--- src/rtl/px_stream_proc.sv ---
// px_stream_proc: per-beat pixel operation (pass / invert / channel reverse /
// saturating gain) feeding a first-word-fall-through circular FIFO with
// valid/ready handshakes on both sides and a sticky saturation flag.
module px_stream_proc #(
    parameter int CH        = 3,
    parameter int DW        = 8,
    parameter int DEPTH     = 4,
    parameter int GAIN_FRAC = 4,
    localparam int AW       = $clog2(DEPTH)
) (
    input  logic              clk,
    input  logic              rst,
    input  logic [1:0]        i_mode,
    input  logic [DW-1:0]     i_gain,
    input  logic              i_valid,
    input  logic [CH*DW-1:0]  i_data,
    output logic              i_ready,
    output logic              o_valid,
    output logic [CH*DW-1:0]  o_data,
    input  logic              o_ready,
    output logic [AW:0]       o_count,
    output logic              o_error
);

    localparam int CW = AW + 1;
    localparam int PW = CH * DW;

    localparam logic [1:0] MODE_PASS = 2'd0;
    localparam logic [1:0] MODE_INV  = 2'd1;
    localparam logic [1:0] MODE_REV  = 2'd2;
    localparam logic [1:0] MODE_GAIN = 2'd3;

    // Multiply one channel by the fixed-point gain, drop the fractional bits
    // and clamp to the channel maximum. Bit DW of the result flags a clamp.
    function automatic logic [DW:0] gain_sat(input logic [DW-1:0] x,
                                             input logic [DW-1:0] g);
        logic [2*DW-1:0] prod;
        logic [2*DW-1:0] shifted;
        prod    = {{DW{1'b0}}, x} * {{DW{1'b0}}, g};
        shifted = prod >> GAIN_FRAC;
        if (shifted > {{DW{1'b0}}, {DW{1'b1}}}) begin
            gain_sat = {1'b1, {DW{1'b1}}};
        end else begin
            gain_sat = {1'b0, shifted[DW-1:0]};
        end
    endfunction

    // State
    logic [PW-1:0] mem_q [DEPTH];
    logic [PW-1:0] mem_d [DEPTH];
    logic [AW-1:0] wr_ptr_q, wr_ptr_d;
    logic [AW-1:0] rd_ptr_q, rd_ptr_d;
    logic [CW-1:0] count_q,  count_d;
    logic          error_q,  error_d;

    // Combinational helpers
    logic [PW-1:0] result_s;
    logic          sat_any_s;
    logic [DW:0]   gain_s;
    logic          push_s;
    logic          pop_s;

    // Handshake: full means no push even if a pop happens this cycle.
    always_comb begin
        i_ready = ~rst & (count_q < CW'(DEPTH));
        o_valid = (count_q != {CW{1'b0}});
        push_s  = i_valid & i_ready;
        pop_s   = o_valid & o_ready;
    end

    // Per-channel operation selected by i_mode for the beat being offered.
    always_comb begin
        result_s  = {PW{1'b0}};
        sat_any_s = 1'b0;
        gain_s    = {(DW+1){1'b0}};
        for (int k = 0; k < CH; k++) begin
            case (i_mode)
                MODE_PASS: begin
                    result_s[k*DW +: DW] = i_data[k*DW +: DW];
                end
                MODE_INV: begin
                    result_s[k*DW +: DW] = ~i_data[k*DW +: DW];
                end
                MODE_REV: begin
                    result_s[k*DW +: DW] = i_data[(CH-1-k)*DW +: DW];
                end
                MODE_GAIN: begin
                    gain_s               = gain_sat(i_data[k*DW +: DW], i_gain);
                    result_s[k*DW +: DW] = gain_s[DW-1:0];
                    sat_any_s            = sat_any_s | gain_s[DW];
                end
                default: begin
                    result_s[k*DW +: DW] = i_data[k*DW +: DW];
                end
            endcase
        end
    end

    // Next-state for pointers, occupancy and the sticky saturation flag.
    always_comb begin
        wr_ptr_d = wr_ptr_q;
        rd_ptr_d = rd_ptr_q;
        count_d  = count_q;
        if (push_s) begin
            wr_ptr_d = wr_ptr_q + {{(AW-1){1'b0}}, 1'b1};
        end else begin
            wr_ptr_d = wr_ptr_q;
        end
        if (pop_s) begin
            rd_ptr_d = rd_ptr_q + {{(AW-1){1'b0}}, 1'b1};
        end else begin
            rd_ptr_d = rd_ptr_q;
        end
        case ({push_s, pop_s})
            2'b10:   count_d = count_q + {{(CW-1){1'b0}}, 1'b1};
            2'b01:   count_d = count_q - {{(CW-1){1'b0}}, 1'b1};
            default: count_d = count_q;
        endcase
        if (push_s && (i_mode == MODE_GAIN) && sat_any_s) begin
            error_d = 1'b1;
        end else begin
            error_d = error_q;
        end
    end

    // Storage next-state: only the slot under the write pointer changes.
    always_comb begin
        for (int i = 0; i < DEPTH; i++) begin
            mem_d[i] = mem_q[i];
        end
        if (push_s) begin
            mem_d[wr_ptr_q] = result_s;
        end else begin
            mem_d[wr_ptr_q] = mem_q[wr_ptr_q];
        end
    end

    // Control registers with synchronous reset; reset discards queued beats.
    always_ff @(posedge clk) begin
        if (rst) begin
            wr_ptr_q <= {AW{1'b0}};
            rd_ptr_q <= {AW{1'b0}};
            count_q  <= {CW{1'b0}};
            error_q  <= 1'b0;
        end else begin
            wr_ptr_q <= wr_ptr_d;
            rd_ptr_q <= rd_ptr_d;
            count_q  <= count_d;
            error_q  <= error_d;
        end
    end

    // Storage array; contents need no reset because o_data is gated by o_valid.
    always_ff @(posedge clk) begin
        for (int i = 0; i < DEPTH; i++) begin
            mem_q[i] <= mem_d[i];
        end
    end

    // Output view of the FIFO head and status.
    always_comb begin
        if (o_valid) begin
            o_data = mem_q[rd_ptr_q];
        end else begin
            o_data = {PW{1'b0}};
        end
        o_count = count_q;
        o_error = error_q;
    end

endmodule

--- config.mk ---
export PLATFORM = asap7
export DESIGN_NAME = px_stream_proc
export DESIGN_NICKNAME = d
export VERILOG_FILES = /design/src/rtl/px_stream_proc.sv
export SDC_FILE = /design/constraint.sdc
export NUM_CORES = 1
export LEC_CHECK = 0
export BUFFER_PORTS_ARGS = -buffer_cell BUFx3_ASAP7_75t_R
export CAP_MARGIN = 20
export CELL_PAD_IN_SITES_DETAIL_PLACEMENT = 2
export CELL_PAD_IN_SITES_GLOBAL_PLACEMENT = 2
export CORE_ASPECT_RATIO = 0.6
export CORE_MARGIN = 1.5
export CORE_UTILIZATION = 38
export CORNER = TC
export CTS_CLUSTER_SIZE = 8
export DETAILED_ROUTE_END_ITERATION = 16
export PLACE_DENSITY_LB_ADDON = 0.15
export SLEW_MARGIN = 5
export SYNTH_ARGS = -nofsm -noshare
export SYNTH_HDL_FRONTEND = slang
export SYNTH_SLANG_ARGS = --single-unit
--- constraint.sdc ---
# times in ps, capacitances in fF
create_clock -name clk -period 1615 [get_ports clk]
set_input_delay 161.5 -clock clk [delete_from_list [all_inputs] [get_ports clk]]
set_output_delay 161.5 -clock clk [all_outputs]
set_load 2 [all_outputs]
Yosys cells after proc, flatten, opt, wreduce, memory -nomap -nowiden:

Memory sizes are Yosys's and may differ from the RTL's. A register that Yosys moved wholly into a read port is not among the register bits.
Cells that the tools add are included.
W data, S select, Z words.

* register bits: 8
* RAM bits: 96
* output and inout bits: 30
* word-level logic and storage cells: 62
* memories kept: 1

Memory list
* mem_q: depth 4, width 24, read ports 6, clocked after Yosys merged registers in 2, wr ports 4, line 49 `logic [PW-1:0] mem_q [DEPTH];`

* add/sub/neg operators: 4
* $mul: 3
* magnitude comparators: 6
* equality and inequality tests: 5
* multiplexer cells: 22
* bitwise logic cells: 10
* reductions and logical operators: 7

Operator list (count)
* $bwmux W96: 2
* $mux W96: 1
* $pmux W8 S4: 2
* $demux W24 S2: 1
* $mul A8 B8 Y16: 3
* $mux W24: 2
* $mux W9: 5
* $gt A12 B8 Y1 const B: 3
* $not A8 Y8: 3
* $pmux W8 S3: 1
* $mux W2: 4
* $eq A2 B2 Y1 const B: 3
* $pmux W3 S2: 1
* $add A2 B1 Y2 const B: 2
* $eq A2 B1 Y1 const B: 2
* $add A3 B1 Y3 const B: 1
* $and A1 B1 Y1: 3
* $ge A3 B3 Y1 const B: 1
* $logic_and A1 B1 Y1: 3
* $lt A3 B1 Y1 const B: 1
* $lt A3 B3 Y1 const B: 1
* $mux W1: 3
* $not A2 Y3: 1
* $reduce_bool A3 Y1: 1
* 6 further kinds: 7

Longest topological paths before layout:

Gate-level depths: netlist of run 1.

* depth after elaboration: 9
* gate-level depth with buffers: 22
* mapped depth without buffers: 20

Least setup slack after synthesis of run 1:

Ideal clock, no wire load.

* kind: input-to-reg
* from: in i_gain[2]
* to: mem mem_q[2][11] (netlist name)
* data arrival time: 880.6 ps
* required time: 1607.9 ps
* slack: 727.3 ps
* cell stages on the path: 22
* cell sequence: BUFx2 BUFx2 BUFx2 AND2x2 FAx1 INVx1 FAx1 XOR2x2 FAx1 FAx1 INVx1 FAx1 INVx1 AO21x1 AO31x2 AND3x1 OA22x2 AND4x1 AOI22x1 BUFx6f AND4x1 OR4x2

RTL lines
* from (decl): line 14 `input logic [DW-1:0] i_gain,`
* to (decl): line 49

==> flow_summary_export.csv, run 1 <==
group,metric,value,unit
setup_path,cp_common_cell,"FAx1_ASAP7_75t_R",
setup_path,timing_worst_setup_path_type,"in -> reg",
cells_and_area,finalNetCount,1771,
synthesis,yosys_top_cell_area_share,0.1682,
place,place.port_buffers,67,
die,die-area,639.1,sq um
global_route,grt_util_all_layers,0.09544,
detailed_routing,wl_per_cell,2.870,um
flow_run,max-cap-violations,0,
setup_path,cp_data_arrival_time,921,ps
synthesis,synth-xor-area-share,0.09463,
cells_and_area,final_cell_count_no_fill,1794,
timing,grt_setup_unrepaired,"false",
setup_path,cp_slowest_cell,"FAx1_ASAP7_75t_R",
synthesis,synth_most_common_cell,"AND2x2_ASAP7_75t_R",
detailed_routing,detailed_route_wl,5.148,mm
clock_tree,clk_path_buf_depth,2,
die,fp-row-count,63,
setup_path,reg2reg_setup_slack,1182,ps
detailed_routing,vias_per_instance,8.052,
pwr,power.static_leakage,152.2,nW
synthesis,synth_top_cells_by_count,"AND2x2_ASAP7_75t_R (264), INVx1_ASAP7_75t_R (229), NAND2x1_ASAP7_75t_R (134)",
global_route,via_count_of_the_first_global_routing_pass,13650,
synthesis,post_synth.cell_area_avg,0.1123,sq um
pwr,power.density,3437,nW/um^2
synthesis,yosysTopAreaCell,"DFFHQNx1_ASAP7_75t_R",
clock_tree,clock-sinks,108,
synthesis,postSynth.asyncResetShare,0,
global_route,globalRoute.totalOverflow,0,
cells_and_area,final_core_util,0.3945,
synthesis,yosys_warnings,1,
clock_tree,cts_tree,"done",
setup_path,worstSetupStartpointType,"primary input",
synthesis,postSynthRegisterBits,108,
synthesis,ys_seq_area_frac,0.1682,
synthesis,largest_family_of_logic_cells_by_synthesized_area,"simple AND/OR/NAND/NOR gates",
synthesis,synth_adder_area_share,0.1252,
timing,period_needed,875.5,ps
synthesis,fraction_of_the_mapped_netlist_area_in_simple_logic_gates,0.2903,
pwr,peakVddDrop,0.001036,V
place,placed_cells_incl_taps,1778,
timing,maxSlewHeadroom,0.2446,
setup_path,cpPeakStageDelay,72,ps
clock_tree,cts_root_buffer,"BUFx8_ASAP7_75t_R",
setup_path,timing.critical_path.required,1661,ps
timing,hold_viol,0,
clock_tree,cts_inserted_buffers,9,
timing,maxClockFrequency,1142,MHz
cells_and_area,layout.filler_cells,3100,
setup_path,worst-path-max-fanout,32,
synthesis,yosys-top-cells-area,"DFFHQNx1_ASAP7_75t_R (17%), AND2x2_ASAP7_75t_R (12%), FAx1_ASAP7_75t_R (11%)",
clock_tree,post-cts-setup-buffers,0,
cells_and_area,diodes,0,
die,die_height,20.19,um
synthesis,syn-instance-count,1667,
setup_path,delay_heaviest_family_cp,"adder cells",
worst_hold_path,hp-class,"reg -> reg",
run_status,run_status,"finished, final reports clean",
cells_and_area,final_layout_size_suffix_gt1_frac,0.4059,
setup_path,worst-path-buf-inv,3,
timing,final.period_utilization,0.5421,
global_route,grt_max_degree,88,
clock_tree,cts.htree.levels,3,
clock_tree,clkSlewWorstSetupHoldPaths,24,ps
timing,setup_slack,739.5,ps
place,place_ws,674.8,ps
synthesis,mappedNetlistArea,187.2,sq um
clock_tree,cts_hold_repair.buffers,0,
place,globalplace.congestion,0.5490,
global_route,grt_first_pass_wirelength,7.741,mm
die,initial_core_util,0.3845,
cells_and_area,regArea,31.54,sq um
timing,final.setup_skew,5.003,ps
setup_path,critPathCaptureType,"flop",
synthesis,synth_compound_gate_area_share,0.2186,
synthesis,mappedNetlistNets,1807,
timing,final-setup-viol-count,0,
detailed_routing,drcViolationCount,0,
die,core,486.8,sq um
timing,timing.setup.tns,0,ps
clock_tree,clock_latency,60,ps
die,io_pins,68,
synthesis,synth_cell_types,42,
synthesis,synth_flop_cell,"DFFHQNx1_ASAP7_75t_R",
clock_tree,postCtsResizedCells,0,
detailed_routing,route.antenna.remaining_nets,0,
detailed_routing,drtPass1Iterations,4,
die,dieWidth,31.65,um
detailed_routing,drt_first_iter_violations,359,
place,dp_hpwl,3.664,mm
timing,worst_slew_pin_slew,241.7,ps
timing,count_of_final_max_slew_check_failures,0,
detailed_routing,via_count_of_the_routed_design,14450,
cells_and_area,areaGrowthSynthToFinish,2.586,%
cells_and_area,multiInputGateArea,136.4,sq um
setup_path,worstPathCellList,"BUFx3 -> AND4x1 -> FAx1 -> XOR2x2 -> FAx1 -> FAx1 -> INVx1 -> FAx1 -> FAx1 -> INVx1 -> FAx1 -> MAJx2 -> MAJx2 -> OA21x2 -> OA21x2 -> AO21x1 -> AOI211x1 -> AO21x1 -> OA21x2 -> AO21x1",
worst min-delay path: stages, from the launching register on:
cell and delay (ps):
DFFHQNx1_ASAP7_75t_R 51, INVx1_ASAP7_75t_R 10, AO32x1_ASAP7_75t_R 20
kinds of logic after synthesis:
family          Yosys count
simple gates            608
compound gates          368
xor+xnor                110
flops                   108
fa+ha+maj               122
buf+inv                 351
path summary, 6_finish.rpt:
kind	start	endpoint	cells after the start
worst max-delay path	i_gain[2]	mem_q[0][2]	20
worst max register to register	flop	mem_q[3][15]	7
worst min-delay path	o_error	o_error	2
worst min register to register	o_error	o_error	2
cell type report:
cell class	count	share of cell area
tap	158	0.02399
timing repair buffer	75	0.03447
inverter	229	0.05216
sequential	108	0.1642
clock buffer	10	0.009263
multi-input combinational	1208	0.7103
clock inverter	6	0.005542
flip-flops by register name, summed over array words and instances, names as in the netlist, named ones only:
name      count
mem_q        96
rd_ptr_q      2
o_error       1
o_count       3
wr_ptr_q      2
stage by stage:
stage | power [mW] | instance area (sq um) | hold slack, ps
floorplan | 0.5481 | 187.2 | 66.12
finish | 0.6601 | 192.0 | 64.94
CTS | 0.6636 | 192.0 | 64.92
global route | 0.6873 | 192.0 | 69.93
global placement | 0.6050 | 189.2 | 65.81
detailed placement | 0.6095 | 189.2 | 64.63
placed cells by master, fill, tap and decap left out, drive strengths merged, types with 16 or more instances in the layout:
cell type  count
OA21          46
NAND2        134
AO221         16
NOR2          33
BUF           85
FA           102
AND4          33
XNOR2         80
AO21         106
DFFHQN       108
AO22          35
OR3           56
AOI21         21
XOR2          30
AND2         264
AND3          48
INV          233
OAI21         30
OR2           25
MAJ           20
OA211         97
per-layer routing:
| layer | global-route usage | vias up | routed length (um) |
|---|---|---|---|
| M5 | 0.01113 | 0 | 75 |
| M7 | 0 | - | 0 |
| M3 | 0.1830 | 628 | 2359 |
| M4 | 0.01700 | 85 | 316 |
| M1 | - | 5153 | - |
| M2 | 0.2514 | 8580 | 2397 |
| M6 | 0 | 0 | 0 |
power by group:
group / total, mW / internal, mW / leakage [nW] / switching, mW
logic: 0.433 / 0.224 / 124 / 0.209
registers: 0.171 / 0.141 / 24.8 / 0.0301
clock network: 0.0562 / 0.0242 / 3.28 / 0.0320
No activity file was read; power rests on OpenSTA's default activity.
==> run 2: changes to the inputs <==
- CORE_UTILIZATION: 38 -> 37
- clock period: 1615 -> 720 ps (I/O delays scaled with it)
==> flow_summary_export.csv, run 2 (synthesis gave the netlist of run 1 again) <==
group,metric,value,unit
run_status,run_status,"finished, final reports clean",
clock_tree,cts.htree.levels,3,
place,globalplace.congestion,0.5600,
global_route,via_count_of_the_first_global_routing_pass,14120,
worst_hold_path,hp-class,"in -> reg",
setup_path,worst_r2r_endpoint,"mem_q[2][15]",
global_route,grt_util_all_layers,0.09558,
clock_tree,cts_hold_repair.buffers,0,
die,core,501.1,sq um
die,die_height,20.42,um
cells_and_area,final_layout_size_suffix_gt1_frac,0.4442,
setup_path,cp_data_arrival_time,744,ps
clock_tree,cts_root_buffer,"BUFx8_ASAP7_75t_R",
clock_tree,post-cts-setup-buffers,0,
pwr,power.static_leakage,166.2,nW
clock_tree,clk_path_buf_depth,2,
timing,final.setup_skew,5.444,ps
timing,final-setup-viol-count,0,
die,fp-row-count,64,
detailed_routing,detailed_route_wl,5.174,mm
pwr,peakVddDrop,0.001643,V
detailed_routing,drt_first_iter_violations,345,
global_route,grt_first_pass_wirelength,7.934,mm
setup_path,worst_setup_path_endpoint,"mem_q[2][13]",
cells_and_area,diodes,0,
setup_path,timing.critical_path.required,775,ps
detailed_routing,route.antenna.remaining_nets,0,
flow_run,max-cap-violations,0,
cells_and_area,largest-register,"mem_q",
setup_path,worst-path-max-fanout,13,
pwr,totalPowerFinal,1.544,mW
timing,period_needed,689.0,ps
timing,timing.setup.tns,0,ps
detailed_routing,via_count_of_the_routed_design,14470,
clock_tree,postCtsResizedCells,0,
die,dieWidth,32.04,um
detailed_routing,drtPass1Iterations,4,
detailed_routing,wl_per_cell,2.712,um
clock_tree,cts_tree,"done",
cells_and_area,areaGrowthSynthToFinish,8.186,%
setup_path,worst_setup_path_startpoint,"i_gain[3]",
setup_path,timing_worst_setup_path_type,"in -> reg",
setup_path,worstRegToRegCells,7,
detailed_routing,vias_per_instance,7.584,
global_route,globalRoute.totalOverflow,0,
timing,hold_viol,0,
die,die-area,654.3,sq um
setup_path,worstSetupStartpointType,"primary input",
place,dp_hpwl,3.887,mm
die,initial_core_util,0.3736,
setup_path,reg2reg_setup_slack,299,ps
cells_and_area,layout.cells.most_common_list,"AND2x2_ASAP7_75t_R (263), INVx1_ASAP7_75t_R (229), BUFx3_ASAP7_75t_R (178), NAND2x1_ASAP7_75t_R (134), DFFHQNx1_ASAP7_75t_R (106)",
timing,maxSlewHeadroom,0.1890,
clock_tree,cts_inserted_buffers,9,
global_route,grt_max_degree,66,
timing,maxClockFrequency,1451,MHz
clock_tree,clock-sinks,108,
clock_tree,clock_latency,61,ps
pwr,power.density,7625,nW/um^2
clock_tree,clkSlewWorstSetupHoldPaths,24,ps
place,place.port_buffers,67,
timing,worst_slew_pin_slew,259.5,ps
timing,grt_setup_unrepaired,"false",
die,io_pins,68,
setup_path,critPathCaptureType,"flop",
cells_and_area,finalNetCount,1882,
timing,final.period_utilization,0.9569,
detailed_routing,drcViolationCount,0,
timing,count_of_final_max_slew_check_failures,0,
cells_and_area,largest_register_ff_count,96,
cells_and_area,final_common_cell,"AND2x2_ASAP7_75t_R",
## run 2: changes by cell type in the layout (fill, tap and decap cells not counted), sizes merged
cell,before,now
CKINVDC,2,3
BUF,85,196
INV,233,232
## run 2: area by class of cell
cell class	count	area, sq um
inverter	229	10.02
clock inverter	6	1.356
timing repair buffer	186	16.74
sequential	108	31.54
clock buffer	10	1.691
fill	3225	298.6
multi-input combinational	1208	136.5
tap	161	4.695
## run 2: routing by layer
layer	vias up	routed length, um	global-route usage
M7	-	0	0
M6	0	0	0
M5	4	70	0.01038
M4	84	260	0.01507
M3	523	2411	0.1887
M2	8483	2431	0.2468
M1	5377	-	-
## run 2: worst min-delay path by stage
| stage | depth (start not counted) | start | endpoint | slack (ps) |
|---|---|---|---|---|
| floorplan | 2 | rd_ptr_q[0] | flop | 66 |
| global placement | 2 | rd_ptr_q[0] | rd_ptr_q[0] | 67 |
| detailed placement | 2 | rd_ptr_q[0] | rd_ptr_q[0] | 69 |
| CTS | 2 | rst | o_count[2] | 21 |
| global route | 2 | rst | o_count[2] | 21 |
| finish | 2 | rst | o_count[2] | 23 |
## run 2: metrics by stage
step                instance area (sq um)  hold WS [ps]  instances  setup slack (ps)  utilization
floorplan                           188.5         66.12       1667            -18.13            -
global placement                    199.5         67.45       1892            -30.15       0.3981
detailed placement                  199.5         68.77       1892            -36.11       0.3981
CTS                                 202.5         21.23       1908             29.41       0.4042
global route                        202.5         20.96       1908             1.789       0.4042
finish                              202.5         23.38       1908             31.00       0.4042
## run 2: worst max-delay path: stages
cell and delay (ps):
BUFx3_ASAP7_75t_R 23, BUFx6f_ASAP7_75t_R 23, BUFx3_ASAP7_75t_R 17, AND2x2_ASAP7_75t_R 22, XNOR2x2_ASAP7_75t_R 36, XNOR2x2_ASAP7_75t_R 30
XNOR2x2_ASAP7_75t_R 38, XOR2x2_ASAP7_75t_R 36, FAx1_ASAP7_75t_R 89, FAx1_ASAP7_75t_R 40, INVx1_ASAP7_75t_R 23, FAx1_ASAP7_75t_R 21
INVx1_ASAP7_75t_R 20, AO21x1_ASAP7_75t_R 27, AO31x2_ASAP7_75t_R 28, AND3x1_ASAP7_75t_R 26, OA22x2_ASAP7_75t_R 27, AND4x1_ASAP7_75t_R 34
AOI22x1_ASAP7_75t_R 14, BUFx6f_ASAP7_75t_R 26, OR3x1_ASAP7_75t_R 39, AO21x1_ASAP7_75t_R 26
## run 2: report_power, final
part	internal [mW]	switching, mW	total (mW)
logic	0.555	0.482	1.04
clock network	0.0519	0.0729	0.125
registers	0.316	0.0669	0.382
total	0.923	0.621	1.54
==> run 3: changes to the inputs <==
==> constraint.sdc (replaced) <==
# times in ps, capacitances in fF
create_clock -name clk -period 720 [get_ports clk]
set_input_delay 216 -clock clk [delete_from_list [all_inputs] [get_ports clk]]
set_output_delay 216 -clock clk [all_outputs]
set_load 2 [all_outputs]
==> flow_summary_export.csv, run 3 (synthesis gave the netlist of run 1 again) <==
group,metric,value,unit
setup_path,cp_common_cell,"FAx1_ASAP7_75t_R",
setup_path,timing.critical_path.required,772,ps
pwr,pwr-share-seq,0.229,
pwr,internal_power,1.015,mW
pwr,power.density,7685,nW/um^2
detailed_routing,wl_m2,2.418,mm
detailed_routing,via_count_of_the_routed_design,15240,
worst_hold_path,hp-class,"reg -> reg",
setup_path,worst_setup_path_endpoint,"mem_q[1][6]",
cells_and_area,layout.cells.most_common_list,"BUFx3_ASAP7_75t_R (280), AND2x2_ASAP7_75t_R (251), INVx1_ASAP7_75t_R (229), NAND2x1_ASAP7_75t_R (134), DFFHQNx1_ASAP7_75t_R (106)",
pwr,switching_power,0.6452,mW
setup_path,reg2reg_setup_slack,319,ps
place,place.port_buffers,67,
detailed_routing,route.antenna.remaining_nets,0,
clock_tree,cts_tree,"done",
detailed_routing,detailed_route_wl,5.398,mm
pwr,clock_power_share,0.078,
global_route,globalRoute.totalOverflow,0,
flow_run,max-cap-violations,0,
setup_path,worst-path-max-fanout,8,
die,die-area,654.3,sq um
setup_path,critPathCaptureType,"flop",
detailed_routing,drtPass1Iterations,4,
global_route,via_count_of_the_first_global_routing_pass,14940,
timing,period_needed,814.4,ps
clock_tree,clock_latency,60,ps
timing,maxClockFrequency,1228,MHz
detailed_routing,wl_per_cell,2.655,um
global_route,grt_max_degree,58,
timing,final-setup-viol-count,97,
cells_and_area,areaGrowthSynthToFinish,15.38,%
setup_path,worstRegToRegCells,6,
cells_and_area,finalNetCount,2007,
timing,grt_setup_unrepaired,"true",
timing,hold_viol,0,
die,dieWidth,32.04,um
pwr,power_frac_comb,0.692,
pwr,power.static_leakage,187.0,nW
clock_tree,cts_hold_repair.buffers,0,
clock_tree,cts_inserted_buffers,9,
die,core,501.1,sq um
global_route,grt_util_all_layers,0.09878,
setup_path,cpPeakStageDelay,56,ps
global_route,grt_first_pass_wirelength,8.209,mm
timing,count_of_final_max_slew_check_failures,0,
clock_tree,clock-sinks,108,
setup_path,worstSetupStartpointType,"primary input",
setup_path,cp_slowest_cell,"FAx1_ASAP7_75t_R",
cells_and_area,largest-register,"mem_q",
detailed_routing,detailroute.wirelength.m4,334,um
place,dp_hpwl,4.059,mm
clock_tree,cts.htree.levels,3,
detailed_routing,drt_first_iter_violations,289,
place,globalplace.congestion,0.5681,
clock_tree,cts_root_buffer,"BUFx8_ASAP7_75t_R",
timing,worst_hold_margin,68.89,ps
die,fp-row-count,64,
die,io_pins,68,
pwr,peakVddDrop,0.001953,V
pwr,netSwitchingFraction,0.3887,
clock_tree,clkSlewWorstSetupHoldPaths,22,ps
run_status,run_status,"complete, but fails checks",
setup_path,cp_data_arrival_time,867,ps
setup_path,worstPathCellList,"BUFx12f -> BUFx6f -> BUFx12f -> BUFx6f -> AND2x2 -> XNOR2x2 -> INVx1 -> AND2x2 -> FAx1 -> FAx1 -> INVx1 -> FAx1 -> FAx1 -> INVx1 -> FAx1 -> MAJx2 -> MAJx2 -> OA21x2 -> NOR2x1 -> AND5x1 -> AOI211x1 -> AO21x2 -> OA21x2 -> AO21x1",
detailed_routing,drcViolationCount,0,
timing,setup_slack,-94.38,ps
cells_and_area,final_layout_size_suffix_gt1_frac,0.4824,
detailed_routing,m3WireLength,2.561,mm
cells_and_area,largest_register_ff_count,96,
detailed_routing,vias_per_instance,7.496,
cells_and_area,diodes,0,
setup_path,worst_r2r_endpoint,"mem_q[3][15]",
clock_tree,clk_path_buf_depth,2,
setup_path,worst_setup_path_startpoint,"i_gain[3]",
die,die_height,20.42,um
timing,final.period_utilization,1.131,
pwr,totalPowerFinal,1.660,mW
timing,maxSlewHeadroom,0.2746,
timing,final.setup_skew,5.152,ps
setup_path,timing_worst_setup_path_type,"in -> reg",
die,initial_core_util,0.3736,
cells_and_area,final_common_cell,"BUFx3_ASAP7_75t_R",
timing,timing.setup.tns,-7585,ps
timing,worst_slew_pin_slew,232.1,ps
run_status,failed_checks,"negative setup slack",
-- run 3: layout make-up --
| type | instances | area (sq um) |
|---|---|---|
| sequential | 108 | 31.54 |
| inverter | 229 | 10.02 |
| clock buffer | 11 | 2.085 |
| tap | 161 | 4.695 |
| clock inverter | 5 | 0.5103 |
| fill | 3349 | 285.1 |
| multi-input combinational | 1209 | 137.8 |
| timing repair buffer | 310 | 29.32 |
-- run 3: timing repair --
| action | CTS | global route |
|---|---|---|
| pin swaps | 66 | 52 |
| gates resized for setup | 31 | 17 |
| cloned | 3 | 0 |
| endpoints found under the setup margin | 97 | 97 |
| setup buffers | 25 | 12 |
-- run 3: worst max-delay path, delay by kind of cell --
family	cells	cell delay (ps)
buffers and inverters	7	117
and+or+nand+nor	4	95
adders and majority gates	7	250
AOI/OAI and AO/OA	5	144
xor gates and xnor gates	1	38
-- run 3: layer usage --
| layer | share of wire | track usage | vias up |
|---|---|---|---|
| M1 | - | - | 5626 |
| M2 | 0.45 | 0.2502 | 8918 |
| M3 | 0.47 | 0.1979 | 615 |
| M4 | 0.062 | 0.01606 | 81 |
| M5 | 0.016 | 0.01206 | 0 |
| M6 | 0 | 0 | 0 |
| M7 | 0 | 0 | - |
-- run 3: power by group through the flow --
stage                     combinational (mW)  sequential [mW]  clock [mW]
after global routing                    1.21            0.386       0.136
after floorplan                        0.856            0.377           0
final                                   1.15            0.381       0.130
after global placement                  1.08            0.389           0
after CTS                               1.13            0.381       0.131
after detailed placement                1.09            0.390           0
-- run 3: worst min path at each step --
stage,start,endpoint,slack (ps),depth (start not counted)
2_1_floorplan,rd_ptr_q[0],flop,66,2
3_3_place_gp,rd_ptr_q[0],rd_ptr_q[0],68,2
3_5_place_dp,mem_q[3][18],mem_q[3][18],69,2
4_1_cts,rd_ptr_q[0],flop,69,2
5_1_grt,mem_q[3][18],mem_q[3][18],72,2
6_report,rd_ptr_q[0],flop,69,2
-- run 3: metrics by stage --
step / instance area (sq um) / utilization / setup WS, ps / instances
6_report: 216.0 / 0.4310 / -94.38 / 2033
3_3_place_gp: 207.3 / 0.4138 / -183.8 / 1977
5_1_grt: 216.0 / 0.4310 / -118.4 / 2033
3_5_place_dp: 207.3 / 0.4138 / -189.6 / 1977
4_1_cts: 214.0 / 0.4271 / -102.1 / 2021
2_1_floorplan: 189.1 / - / -161.9 / 1667
